### config.mk
export PLATFORM = asap7
export DESIGN_NAME = alu_extender_pipe
export DESIGN_NICKNAME = d
export VERILOG_FILES = /design/src/rtl/alu_pkg.sv /design/src/rtl/alu_operand_extender.sv /design/src/rtl/alu_extender_pipe.sv
export SDC_FILE = /design/constraint.sdc
export NUM_CORES = 1
export LEC_CHECK = 0
export ABC_AREA = 1
export BUFFER_PORTS_ARGS = -buffer_cell BUFx4_ASAP7_75t_R
export CORE_ASPECT_RATIO = 2
export CORE_MARGIN = 1
export CORE_UTILIZATION = 34
export CORNER = WC
export CTS_BUF_LIST = BUFx16f_ASAP7_75t_R
export DETAILED_ROUTE_END_ITERATION = 16
export HOLD_SLACK_MARGIN = 5.0
export PLACE_DENSITY = 0.61
export SLEW_MARGIN = 0
export SYNTH_ARGS = -nofsm -noshare
export SYNTH_HDL_FRONTEND = slang
export SYNTH_HIERARCHICAL = 1
export SYNTH_MINIMUM_KEEP_SIZE = 0
export SYNTH_SLANG_ARGS = --single-unit
### constraint.sdc
# times in ps, capacitances in fF
create_clock -name clk -period 540 [get_ports clk]
set_input_delay 108 -clock clk [delete_from_list [all_inputs] [get_ports clk]]
set_output_delay 108 -clock clk [all_outputs]
set_load 3 [all_outputs]
### src/rtl/alu_pkg.sv
// Shared constants for the ALU extender pipeline: opcode encodings formed as
// {M,S1,S0} and bit positions inside the 4-bit flags word {C,Z,N,V}.
package alu_pkg;

    // Logic group (M=0)
    localparam logic [2:0] OP_NOT = 3'b000;
    localparam logic [2:0] OP_AND = 3'b001;
    localparam logic [2:0] OP_OR  = 3'b010;
    localparam logic [2:0] OP_XOR = 3'b011;
    // Arithmetic group (M=1)
    localparam logic [2:0] OP_DEC = 3'b100;
    localparam logic [2:0] OP_ADD = 3'b101;
    localparam logic [2:0] OP_SUB = 3'b110;
    localparam logic [2:0] OP_INC = 3'b111;

    // Flag bit indices within flags = {C,Z,N,V}
    localparam int FLAG_C = 3;
    localparam int FLAG_Z = 2;
    localparam int FLAG_N = 1;
    localparam int FLAG_V = 0;

endpackage

### src/rtl/alu_operand_extender.sv
// Combinational operand extender: maps (M,S1,S0,a,b) to the adder inputs
// X, Y and carry-in c0. Each bit is an independent copy of the classic 1-bit
// arithmetic/logic extender cell; logic results travel through the adder as
// X + 0 + 0.
module alu_operand_extender
    import alu_pkg::*;
#(
    parameter int WIDTH = 8
) (
    input  logic             M,
    input  logic             S1,
    input  logic             S0,
    input  logic [WIDTH-1:0] a,
    input  logic [WIDTH-1:0] b,
    output logic [WIDTH-1:0] x,
    output logic [WIDTH-1:0] y,
    output logic             c0
);

    logic [2:0] op;
    assign op = {M, S1, S0};

    // Carry-in is only set for SUB (two's complement) and INC
    assign c0 = M & S1;

    genvar gi;
    generate
        for (gi = 0; gi < WIDTH; gi++) begin : g_bit
            logic x_bit;
            logic y_bit;

            // Per-bit extender cell
            always_comb begin
                x_bit = a[gi];
                y_bit = 1'b0;
                case (op)
                    OP_NOT: x_bit = ~a[gi];
                    OP_AND: x_bit = a[gi] & b[gi];
                    OP_OR:  x_bit = a[gi] | b[gi];
                    OP_XOR: x_bit = a[gi] ^ b[gi];
                    OP_DEC: y_bit = 1'b1;
                    OP_ADD: y_bit = b[gi];
                    OP_SUB: y_bit = ~b[gi];
                    OP_INC: y_bit = 1'b0;
                    default: begin
                        x_bit = a[gi];
                        y_bit = 1'b0;
                    end
                endcase
            end

            assign x[gi] = x_bit;
            assign y[gi] = y_bit;
        end
    endgenerate

endmodule

### src/rtl/alu_extender_pipe.sv
// Two-stage ALU datapath with valid/ready handshakes.
//   Stage 1 registers the extended operands (X, Y, c0) and the M bit.
//   Stage 2 adds them, derives C/Z/N/V and holds result/flags until consumed.
// Optional build macro: ALU_SAT_EN -- arithmetic ops saturate on signed
// overflow (0x7F.. / 0x80..) instead of wrapping; V still reports overflow.
module alu_extender_pipe
    import alu_pkg::*;
#(
    parameter int WIDTH = 8
) (
    input  logic             clk,
    input  logic             rst,
    input  logic             in_valid,
    output logic             in_ready,
    input  logic             M,
    input  logic             S1,
    input  logic             S0,
    input  logic [WIDTH-1:0] a,
    input  logic [WIDTH-1:0] b,
    output logic             out_valid,
    input  logic             out_ready,
    output logic [WIDTH-1:0] result,
    output logic [3:0]       flags
);

    logic [WIDTH-1:0] ext_x;
    logic [WIDTH-1:0] ext_y;
    logic             ext_c0;

    logic             s1_valid_reg;
    logic [WIDTH-1:0] s1_x_reg;
    logic [WIDTH-1:0] s1_y_reg;
    logic             s1_c0_reg;
    logic             s1_m_reg;

    logic             s2_valid_reg;
    logic [WIDTH-1:0] s2_result_reg;
    logic [3:0]       s2_flags_reg;

    logic             s2_adv;
    logic             s1_adv;
    logic             in_fire;

    logic [WIDTH:0]   sum_full;
    logic             ovf;
    logic [WIDTH-1:0] result_next;
    logic [3:0]       flags_next;

    alu_operand_extender #(.WIDTH(WIDTH)) u_extender (
        .M  (M),
        .S1 (S1),
        .S0 (S0),
        .a  (a),
        .b  (b),
        .x  (ext_x),
        .y  (ext_y),
        .c0 (ext_c0)
    );

    // A stage may load when it is empty or its contents move on this cycle
    assign s2_adv   = !s2_valid_reg || out_ready;
    assign s1_adv   = !s1_valid_reg || s2_adv;
    assign in_ready = s1_adv;
    assign in_fire  = in_valid && s1_adv;

    // Stage 1: capture extended operands on an input handshake
    always_ff @(posedge clk) begin
        if (rst) begin
            s1_valid_reg <= 1'b0;
            s1_x_reg     <= '0;
            s1_y_reg     <= '0;
            s1_c0_reg    <= 1'b0;
            s1_m_reg     <= 1'b0;
        end else if (s1_adv) begin
            s1_valid_reg <= in_valid;
            if (in_fire) begin
                s1_x_reg  <= ext_x;
                s1_y_reg  <= ext_y;
                s1_c0_reg <= ext_c0;
                s1_m_reg  <= M;
            end
        end
    end

    // Adder and flag derivation on the stage-1 contents
    always_comb begin
        sum_full = {1'b0, s1_x_reg} + {1'b0, s1_y_reg} + {{WIDTH{1'b0}}, s1_c0_reg};
        // Same-sign operands producing an opposite-sign sum; carry-in cannot break this rule
        ovf = s1_m_reg
            && (s1_x_reg[WIDTH-1] == s1_y_reg[WIDTH-1])
            && (sum_full[WIDTH-1] != s1_x_reg[WIDTH-1]);
        result_next = sum_full[WIDTH-1:0];
`ifdef ALU_SAT_EN
        // Overflow direction follows the (shared) operand sign
        if (ovf) begin
            result_next = s1_x_reg[WIDTH-1] ? {1'b1, {(WIDTH-1){1'b0}}}
                                            : {1'b0, {(WIDTH-1){1'b1}}};
        end
`endif
        flags_next         = 4'b0000;
        flags_next[FLAG_C] = s1_m_reg & sum_full[WIDTH];
        flags_next[FLAG_Z] = (result_next == '0);
        flags_next[FLAG_N] = result_next[WIDTH-1];
        flags_next[FLAG_V] = ovf;
    end

    // Stage 2: hold result and flags until the consumer takes them
    always_ff @(posedge clk) begin
        if (rst) begin
            s2_valid_reg  <= 1'b0;
            s2_result_reg <= '0;
            s2_flags_reg  <= 4'b0000;
        end else if (s2_adv) begin
            s2_valid_reg <= s1_valid_reg;
            if (s1_valid_reg) begin
                s2_result_reg <= result_next;
                s2_flags_reg  <= flags_next;
            end
        end
    end

    assign out_valid = s2_valid_reg;
    assign result    = s2_result_reg;
    assign flags     = s2_flags_reg;

endmodule

==> run metrics, run 1 <==
run status=finished clean; number of global-route vias before repair=between 2000 and 2500; number of detailed-route iterations in the first pass=2; total gr overflow=0; top cell type by total area after synthesis=DFFHQNx1; element type at the critical path start=flip-flop; Die Y=between 15 and 20 um; clk sinks=31; proportion of netlist area held by the largest area contributor=between 20 and 25%; I/O pins=37; Mapped Area=40.66 um^2; count of hold-fix buffers inserted at cts=0; global-route wire length before repair=1008 um; Setup TNS Final=0 ps; count of routing violations after the opening detailed-route iteration=45; standard cell core area=between 100 and 150 um^2; via count=between 2000 and 2500; Final period util=88.62%; most frequent cell after synthesis=INVx1; die extent in x=9.733 um; Most Used Layer, Global Route=M3; Slew Viols, Final=0; fin crit period=around 480 ps; worst path required time=about 590 ps; cell area power density=roughly 4200 nW/um^2; buffer levels on the longest clock path=2; fraction of registers with async set/reset=0%; number of failing hold endpoints at the final stage=0; final design instance area without fill=43.61 um^2; number of endpoints failing setup at the final stage=0; fraction of M2 tracks used by global routing=~7.5%; post-DR wirelength/cell=approximately 1.3 um; fraction of layout cells with a size suffix above 1=38.55%; worst reg2reg startpoint=s1_y_reg[0]; worst hold-check path type=input pin to flip-flop; normalized max-slew margin=44.76%; data arrival time of the worst path=524 ps; startpoint of the most critical setup path=s1_y_reg[0]; Inserted Clock Buffers=5; Avg Synthesized Cell Area=0.1189 um^2; main area contributors after synthesis=DFFHQNx1 (22%), NAND2x1 (8.2%), NOR2x1 (8.0%), OA211x2 (7.7%), BUFx2 (6.5%); DRT antenna net count=0; Syn Nets=around 370; share of the yosys chip area belonging to registers=between 20% and 30%; source-to-sink clock delay at the later pin of the worst-skew pair=approximately 55 ps; effective utilization at floorplan=35.07%; DP Wirelength=about 500 um; clock-pin transition on the worst setup and hold timing paths=about 13 ps; weighted congestion reported at the end of routability-driven placement=between 0.5 and 0.6; Area Growth Syn to Fin=7.242%; critical setup path kind=flip-flop to flip-flop; CTS H-tree depth=2; die area=approximately 170 um^2; via count normalized by instance count=roughly 5.2; most used standard cells in the synthesized netlist=INVx1 (42), NAND2x1 (38), NOR2x1 (37); slew at the pin with the worst max-slew slack=roughly 180 ps; Core Rows=56; unrepaired setup endpoints after global routing=no; VDD IR max=around 1.5 mV; placed cell areas=41.89 um^2; overall power of the completed layout=~180 uW; primary flip-flop cell chosen by synthesis mapping=DFFHQNx1; largest net degree at the start of global routing=23; number of warnings issued by yosys=33; antenna cell count=0; count of distinct cell types in the synthesized netlist=31; hold wc startpoint=rst; M3 capacity usage during global routing=about 11%; static leakage power=0.4907 uW; Final Skew=2.853 ps; largest fanout on the critical path=4; Fmax=approximately 2100 MHz; M4 routing resource usage after global routing=around 1.2%; kind of end point of the critical path=flip-flop; #FFs+latches synth=31; Mapped Cells=roughly 340; post-cts sizing count=0; CTS tree=done; Root Driver=BUFx16f; Routed Wire Length=slightly below 600 um; DRC=0; overall global routing resource usage=roughly 4.6%; number of violations of the max-capacitance limit=0; Port Buffer Count=36; number of post-CTS setup repair buffers=0; post-layout net count=around 360
## worst paths after layout
kind | end | slack [ps] | cells past startpoint
worst max-delay path | flags[2] | 61 | 12
worst min-delay path | flags[3] | 84 | 2
worst max register to register | flags[2] | 61 | 12
worst min register to register | flags[1] | 99 | 2
## cells by family (layout without fill, tap and decap cells)
| family | after synthesis | count (layout) | share of synthesized area [%] |
|---|---|---|---|
| AOI/OAI and AO/OA | 82 | 82 | 23.23 |
| xor gates and xnor gates | 7 | 7 | 2.797 |
| adders and majority gates | 3 | 3 | 1.327 |
| buffers and inverters | 102 | 92 | 20.01 |
| DFF | 31 | 31 | 22.23 |
| and+or+nand+nor | 117 | 117 | 30.41 |
## cell type report
cell class	instances	area (um^2)
Timing Repair Buffer	39	3.966
Tap cell	112	3.266
Fill cell	596	72.33
Inverter	46	2.129
Clock buffer	5	1.604
Sequential cell	31	9.040
Multi-Input combinational cell	209	23.49
Clock inverter	2	0.1166
## metrics by stage
stage	worst slack, ps	utilization, %	instances	hold WS, ps
after floorplan	42.04	-	342	94.94
after global placement	68.58	36.13	437	98.08
after detailed placement	61.31	36.13	437	97.79
after CTS	57.58	37.61	444	82.77
after global routing	32.38	37.61	444	83.78
final	61.46	37.61	444	83.85
## power by group
| part | internal [uW] | switching [uW] |
|---|---|---|
| registers | 58.6 | 3.77 |
| logic | 21.6 | 25.6 |
| clock network | 50.6 | 22.4 |
## metal layers
metal	up-vias	wire, um	part of all wire, %
M1	1020	-	-
M2	1226	184	31
M3	46	356	60
M4	20	24	4.1
M5	0	23	3.9
M6	0	0	0
M7	-	0	0
## worst max-delay path: stages (launching register included)
cell      delay, ps
DFFHQNx1         81
INVx1            27
FAx1             45
INVx1            29
FAx1            104
INVx1            31
NOR3x1           29
OAI21x1          22
AOI21x1          21
NAND2x1          21
NOR2x1           22
NAND3x1          22
AOI21x1          16
## placed cells by master (no fill, tap or decap)
cell type / instances
NOR3x1: 1
BUFx4: 36
NAND3x1: 9
OR2x2: 1
NOR2x2: 3
AO31x2: 1
OA211x2: 27
XOR2x1: 1
NAND3x2: 2
XNOR2x2: 4
OAI21x1: 14
XOR2x2: 2
NAND2x1: 38
AO21x1: 5
AOI21x1: 21
NOR2x1: 37
BUFx6f: 1
FAx1: 2
INVx1: 43
INVx3: 1
AOI211x1: 1
DFFHQNx1: 31
BUFx16f: 5
OA21x2: 12
BUFx2: 2
AND2x4: 1
MAJx2: 1
INVx2: 2
AND2x2: 12
INVx4: 2
NAND2x2: 13
OAI22x1: 1
Power figures use the tool's default switching activity.
==> run 2, diff against run 1 <==
--- a/config.mk
+++ b/config.mk
@@ -9,12 +9,12 @@
 export BUFFER_PORTS_ARGS = -buffer_cell BUFx4_ASAP7_75t_R
 export CORE_ASPECT_RATIO = 2
 export CORE_MARGIN = 1
-export CORE_UTILIZATION = 34
+export CORE_UTILIZATION = 51
 export CORNER = WC
 export CTS_BUF_LIST = BUFx16f_ASAP7_75t_R
 export DETAILED_ROUTE_END_ITERATION = 16
 export HOLD_SLACK_MARGIN = 5.0
-export PLACE_DENSITY = 0.61
+export PLACE_DENSITY = 0.81
 export SLEW_MARGIN = 0
 export SYNTH_ARGS = -nofsm -noshare
 export SYNTH_HDL_FRONTEND = slang
==> constraint.sdc (replaced) <==
# times in ps, capacitances in fF
create_clock -name clk -period 620 [get_ports clk]
set_input_delay 124 -clock clk [delete_from_list [all_inputs] [get_ports clk]]
set_output_delay 124 -clock clk [all_outputs]
set_load 3 [all_outputs]
==> run metrics, run 2 (same netlist as run 1, synthesis figures left out) <==
VDD IR max=1.392 mV (was 1.487 mV); internal power consumption=113.7 uW (was 130.8 uW); worst hold-check path type=flip-flop to flip-flop (was input pin to flip-flop); antenna cell count=0 (unchanged); endpoint of the most critical register-to-register path=flags[2] (unchanged); most prevalent standard cell on the critical path=INVx1 (unchanged); run status=finished clean (unchanged); number of failing hold endpoints at the final stage=0 (unchanged); crit path cell chain=INVx1 > FAx1 > INVx1 > FAx1 > INVx1 > NOR3x1 > OAI21x1 > AOI21x1 > NAND2x1 > NOR2x1 > NAND3x1 > AOI21x1 (unchanged); DP Wirelength=464.2 um (was 514 um); DRT antenna net count=0 (unchanged); post-DR wirelength/cell=1.306 um (was 1.327 um); clock-pin transition on the worst setup and hold timing paths=13 ps (about the same); kind of end point of the critical path=flip-flop (unchanged); Setup TNS Final=0 ps (unchanged); count of routing violations after the opening detailed-route iteration=36 (was 45); largest net degree at the start of global routing=37 (was 23); Root Driver=BUFx16f (unchanged); number of endpoints failing setup at the final stage=0 (unchanged); worst path buffer plus inverter count=3 (unchanged); fraction of layout cells with a size suffix above 1=38.48% (was 38.55%); cell area power density=3714 nW/um^2 (was 4199 nW/um^2); critical setup path kind=flip-flop to flip-flop (unchanged); setup slack of the worst register-to-register path=84 ps (was 61 ps); normalized max-slew margin=26.84% (was 44.76%); fin crit period=535.5 ps (was 478.5 ps); portion of total power attributed to sequential cells=34.3% (was 34.1%); buffer levels on the longest clock path=2 (unchanged); count of hold-fix buffers inserted at cts=0 (unchanged); fraction of M2 tracks used by global routing=9.994% (was 7.492%); standard cell core area=77.80 um^2 (was 115.9 um^2); Fmax=1867 MHz (was 2090 MHz); power share of the combinational group=26.0% (about the same); P_sw=44.77 uW (was 51.82 uW); data arrival time of the worst path=582 ps (was 524 ps); switching share of power=28.16% (was 28.30%); static leakage power=0.4867 uW (was 0.4907 uW); die extent in x=8.313 um (was 9.733 um); Final period util=86.37% (was 88.62%); number of global-route vias before repair=2506 (was 2344); Area Growth Syn to Fin=5.270% (was 7.242%); Routed Wire Length=551 um (was 589 um); part of the power in the clock network=39.7% (was 39.9%); Worst path depth=12 (unchanged); startpoint of the most critical setup path=s1_y_reg[0] (unchanged); DRC=0 (unchanged); top cell family by delay on the critical path=adder cells (unchanged); Slew Viols, Final=0 (unchanged); CTS tree=done (unchanged); unrepaired setup endpoints after global routing=no (unchanged); total gr overflow=0 (unchanged); post-layout net count=355 (was 357); hold wc startpoint=result[6] (was rst); number of detailed-route iterations in the first pass=3 (was 2); worst reg2reg startpoint=s1_y_reg[0] (unchanged); clk sinks=31 (unchanged); slew at the pin with the worst max-slew slack=234.1 ps (was 176.8 ps); number of violations of the max-capacitance limit=0 (unchanged); Max stage delay on crit path=114 ps (was 104 ps); Final Skew=2.550 ps (was 2.853 ps); largest fanout on the critical path=4 (unchanged); Inserted Clock Buffers=5 (unchanged); global-route wire length before repair=1003 um (was 1008 um); Port Buffer Count=36 (unchanged); worst path required time=666 ps (was 585 ps); overall global routing resource usage=6.404% (was 4.560%); via count normalized by instance count=5.472 (was 5.207); I/O pins=37 (unchanged); worst slack at placement=87.08 ps (was 61.31 ps); Final Worst Setup Slack=84.49 ps (was 61.46 ps); Core Rows=46 (was 56); effective utilization at floorplan=52.27% (was 35.07%); commonest non-fill, non-tap cells in the layout=INVx1 (42), NAND2x1 (38), NOR2x1 (37), BUFx4 (36), DFFHQNx1 (31) (was INVx1 (43), NAND2x1 (38), NOR2x1 (37), BUFx4 (36), DFFHQNx1 (31)); Register-to-Register Path Depth=12 (unchanged); die area=121.6 um^2 (was 170.0 um^2); source-to-sink clock delay at the later pin of the worst-skew pair=54 ps (was 55 ps); M4 routing resource usage after global routing=2.178% (was 1.173%); number of post-CTS setup repair buffers=0 (unchanged); Die Y=14.63 um (was 17.47 um); weighted congestion reported at the end of routability-driven placement=0.4843 (was 0.5103); via count=2309 (was 2312); element type at the critical path start=flip-flop (unchanged); worst setup path endpoint=flags[2] (unchanged); Most Used Layer, Global Route=M3 (unchanged); M3 capacity usage during global routing=15.61% (was 11.15%); critical-path cell with the highest stage delay=FAx1 (unchanged); post-cts sizing count=0 (unchanged); commonest non-fill, non-tap cell in the layout=INVx1 (unchanged); CTS H-tree depth=2 (unchanged)
[run 2: cell count changes in the layout (fill, tap and decap cells not counted)]
cell,change
BUFx6f,-1
INVx1,-1
BUFx2,-1
INVx2,+2
INVx3,-1
[run 2: worst min path at each step]
stage           endpoint  slack [ps]  cells past startpoint
3_3_place_gp    flags[1]          98                      2
5_1_grt         flags[3]          99                      2
6_report       result[6]          98                      2
4_1_cts         flags[3]          98                      2
2_1_floorplan   flags[1]          95                      2
3_5_place_dp   result[6]          98                      2
[run 2: cell type report]
| class | count | area, um^2 |
|---|---|---|
| clock buffers | 5 | 1.604 |
| repair buffers | 37 | 3.747 |
| flip-flops and latches | 31 | 9.040 |
| clock inverters | 2 | 0.1166 |
| well taps | 92 | 2.683 |
| multi-input cells | 209 | 23.49 |
| fillers | 422 | 34.99 |
| inverters | 46 | 2.129 |
[run 2: power groups by stage]
stage / sequential [uW] / combinational, uW / clock, uW
2_1_floorplan: 54.9 / 41.7 / 0
3_3_place_gp: 55.3 / 40.9 / 0
3_5_place_dp: 55.4 / 41.6 / 0
4_1_cts: 54.5 / 41.6 / 63.8
5_1_grt: 54.7 / 43.7 / 65.8
6_report: 54.5 / 41.3 / 63.2
[run 2: through the flow]
step | area (um^2) | total power (uW) | std cells | util (%) | hold WS (ps)
CTS | 42.81 | 160.0 | 422 | 55.02 | 97.97
global route | 42.81 | 164.2 | 422 | 55.02 | 98.86
finish | 42.81 | 159.0 | 422 | 55.02 | 97.93
floorplan | 40.66 | 96.58 | 342 | - | 94.94
detailed placement | 41.09 | 96.99 | 415 | 52.81 | 98.19
global placement | 41.09 | 96.22 | 415 | 52.81 | 97.90
[run 2: layer usage]
metal	routed length (um)	part of all wire, %
M2	157	28
M3	335	61
M4	33	6.0
M5	25	4.5
M6	0	0
M7	0	0
[run 2: worst register-to-register path, delay by kind of cell (launching register included)]
kind	cells	stage delay, ps
compound gates	3	55
fa+ha+maj	2	196
buf+inv	3	102
flops	1	81
simple gates	4	94
==> run 3, diff against run 2 <==
--- a/config.mk
+++ b/config.mk
@@ -12,6 +12,7 @@
 export CORE_UTILIZATION = 51
 export CORNER = WC
 export CTS_BUF_LIST = BUFx16f_ASAP7_75t_R
+export CTS_CLUSTER_DIAMETER = 10
 export DETAILED_ROUTE_END_ITERATION = 16
 export HOLD_SLACK_MARGIN = 5.0
 export PLACE_DENSITY = 0.81
==> constraint.sdc (replaced) <==
# times in ps, capacitances in fF
create_clock -name clk -period 635 [get_ports clk]
set_input_delay 127 -clock clk [delete_from_list [all_inputs] [get_ports clk]]
set_output_delay 127 -clock clk [all_outputs]
set_load 3 [all_outputs]
==> run metrics, run 3 (same netlist as run 1, synthesis figures left out) <==
number of post-CTS setup repair buffers=0 (unchanged); routed length on M2=161 um (was 157 um); die area=121.6 um^2 (unchanged); data arrival time of the worst path=581 ps (was 582 ps); fin crit period=535.1 ps (was 535.5 ps); effective utilization at floorplan=52.27% (unchanged); Final Skew=2.718 ps (was 2.550 ps); M3 wire len=332 um (was 335 um); commonest non-fill, non-tap cells in the layout=INVx1 (42), NAND2x1 (38), NOR2x1 (37), BUFx4 (36), DFFHQNx1 (31) (unchanged); number of endpoints failing setup at the final stage=0 (unchanged); kind of end point of the critical path=flip-flop (unchanged); via count=2300 (was 2309); run status=finished clean (unchanged); number of violations of the max-capacitance limit=0 (unchanged); normalized max-slew margin=26.24% (was 26.84%); Routed Wire Length=551 um (unchanged); I/O pins=37 (unchanged); number of failing hold endpoints at the final stage=0 (unchanged); top layer reached by signal wires=M5 (unchanged); count of hold-fix buffers inserted at cts=0 (unchanged); Setup TNS Final=0 ps (unchanged); post-cts sizing count=0 (unchanged); Slew Viols, Final=0 (unchanged); Final period util=84.26% (was 86.37%); CTS H-tree depth=2 (unchanged); critical setup path kind=flip-flop to flip-flop (unchanged); global-route wire length before repair=967 um (was 1003 um); M4 layer wire length in the routed design=32 um (was 33 um); slew at the pin with the worst max-slew slack=236.0 ps (was 234.1 ps); count of routing violations after the opening detailed-route iteration=31 (was 36); post-DR wirelength/cell=1.306 um (unchanged); standard cell core area=77.80 um^2 (unchanged); CTS tree=done (unchanged); worst path required time=680 ps (was 666 ps); antenna cell count=0 (unchanged); cell area power density=3655 nW/um^2 (was 3714 nW/um^2); Root Driver=BUFx16f (unchanged); Die Y=14.63 um (unchanged); overall power of the completed layout=156.5 uW (was 159.0 uW); element type at the critical path start=flip-flop (unchanged); VDD IR max=1.253 mV (was 1.392 mV); total gr overflow=0 (unchanged); largest fanout on the critical path=4 (unchanged); post-layout net count=354 (was 355); static leakage power=0.4868 uW (was 0.4867 uW); largest net degree at the start of global routing=37 (unchanged); number of global-route vias before repair=2381 (was 2506); Inserted Clock Buffers=5 (unchanged); clock-pin transition on the worst setup and hold timing paths=13 ps (about the same); Area Growth Syn to Fin=5.270% (unchanged); clk sinks=31 (unchanged); Fmax=1869 MHz (was 1867 MHz); overall global routing resource usage=6.218% (was 6.404%); worst hold-check path type=flip-flop to flip-flop (unchanged); Port Buffer Count=36 (unchanged); commonest non-fill, non-tap cell in the layout=INVx1 (unchanged); DP Wirelength=459.9 um (was 464.2 um); buffer levels on the longest clock path=2 (unchanged); die extent in x=8.313 um (unchanged); DRC=0 (unchanged); Core Rows=46 (unchanged); via count normalized by instance count=5.450 (was 5.472); source-to-sink clock delay at the later pin of the worst-skew pair=55 ps (was 54 ps); DRT antenna net count=0 (unchanged); number of detailed-route iterations in the first pass=4 (was 3); worst hold slack across all endpoints=98.28 ps (was 97.93 ps); fraction of layout cells with a size suffix above 1=38.48% (unchanged); weighted congestion reported at the end of routability-driven placement=0.4858 (was 0.4843); unrepaired setup endpoints after global routing=no (unchanged)
-- run 3: changes by cell type in the layout (fill, tap and decap cells not counted) --
cell   previous run  this run
BUFx2             1         0
INVx3             0         1
-- run 3: path summary, 6_finish.rpt --
kind	startpoint	to	slack [ps]	cells after the start
worst min-delay path	flags[1]	flags[1]	98	2
worst max-delay path	s1_y_reg[0]	flags[2]	100	12
worst min register to register	flags[1]	flags[1]	98	2
worst max register to register	s1_y_reg[0]	flags[2]	100	12
-- run 3: metal layers --
layer | global-route usage (%) | vias up
M1 | - | 1015
M2 | 9.857 | 1201
M3 | 14.92 | 63
M4 | 2.178 | 21
M5 | 2.892 | 0
M6 | 0 | 0
M7 | 0 | -
-- run 3: area by class of cell --
class	instances	area, um^2
fill	427	34.99
multi-input combinational	209	23.49
sequential	31	9.040
timing repair buffer	36	3.674
tap	92	2.683
inverter	46	2.129
clock buffer	5	1.604
clock inverter	3	0.1895
-- run 3: stage by stage --
stage          setup WS [ps]  instance area (um^2)  instances  util, %
2_1_floorplan          137.0                 40.66        342        -
3_3_place_gp           114.7                 41.01        414    52.72
3_5_place_dp           103.9                 41.01        414    52.72
4_1_cts                98.38                 42.81        422    55.02
5_1_grt                74.13                 42.81        422    55.02
6_report               99.95                 42.81        422    55.02
-- run 3: critical path, stage by stage, from the launching register on --
cell and delay (ps):
DFFHQNx1 82, INVx1 27, FAx1 81, INVx1 41
FAx1 111, INVx1 31, NOR3x1 29, OAI21x1 21
AOI21x1 20, NAND2x1 21, NOR2x1 21, NAND3x1 22
AOI21x1 17
-- run 3: report_power, final --
group          total (uW)  internal, uW  leakage [uW]  switching (uW)
combinational        40.2          18.2         0.363            21.6
clock                63.1          43.4        0.0378            19.7
sequential           53.2          49.8        0.0858            3.23
total                 156           111         0.487            44.5
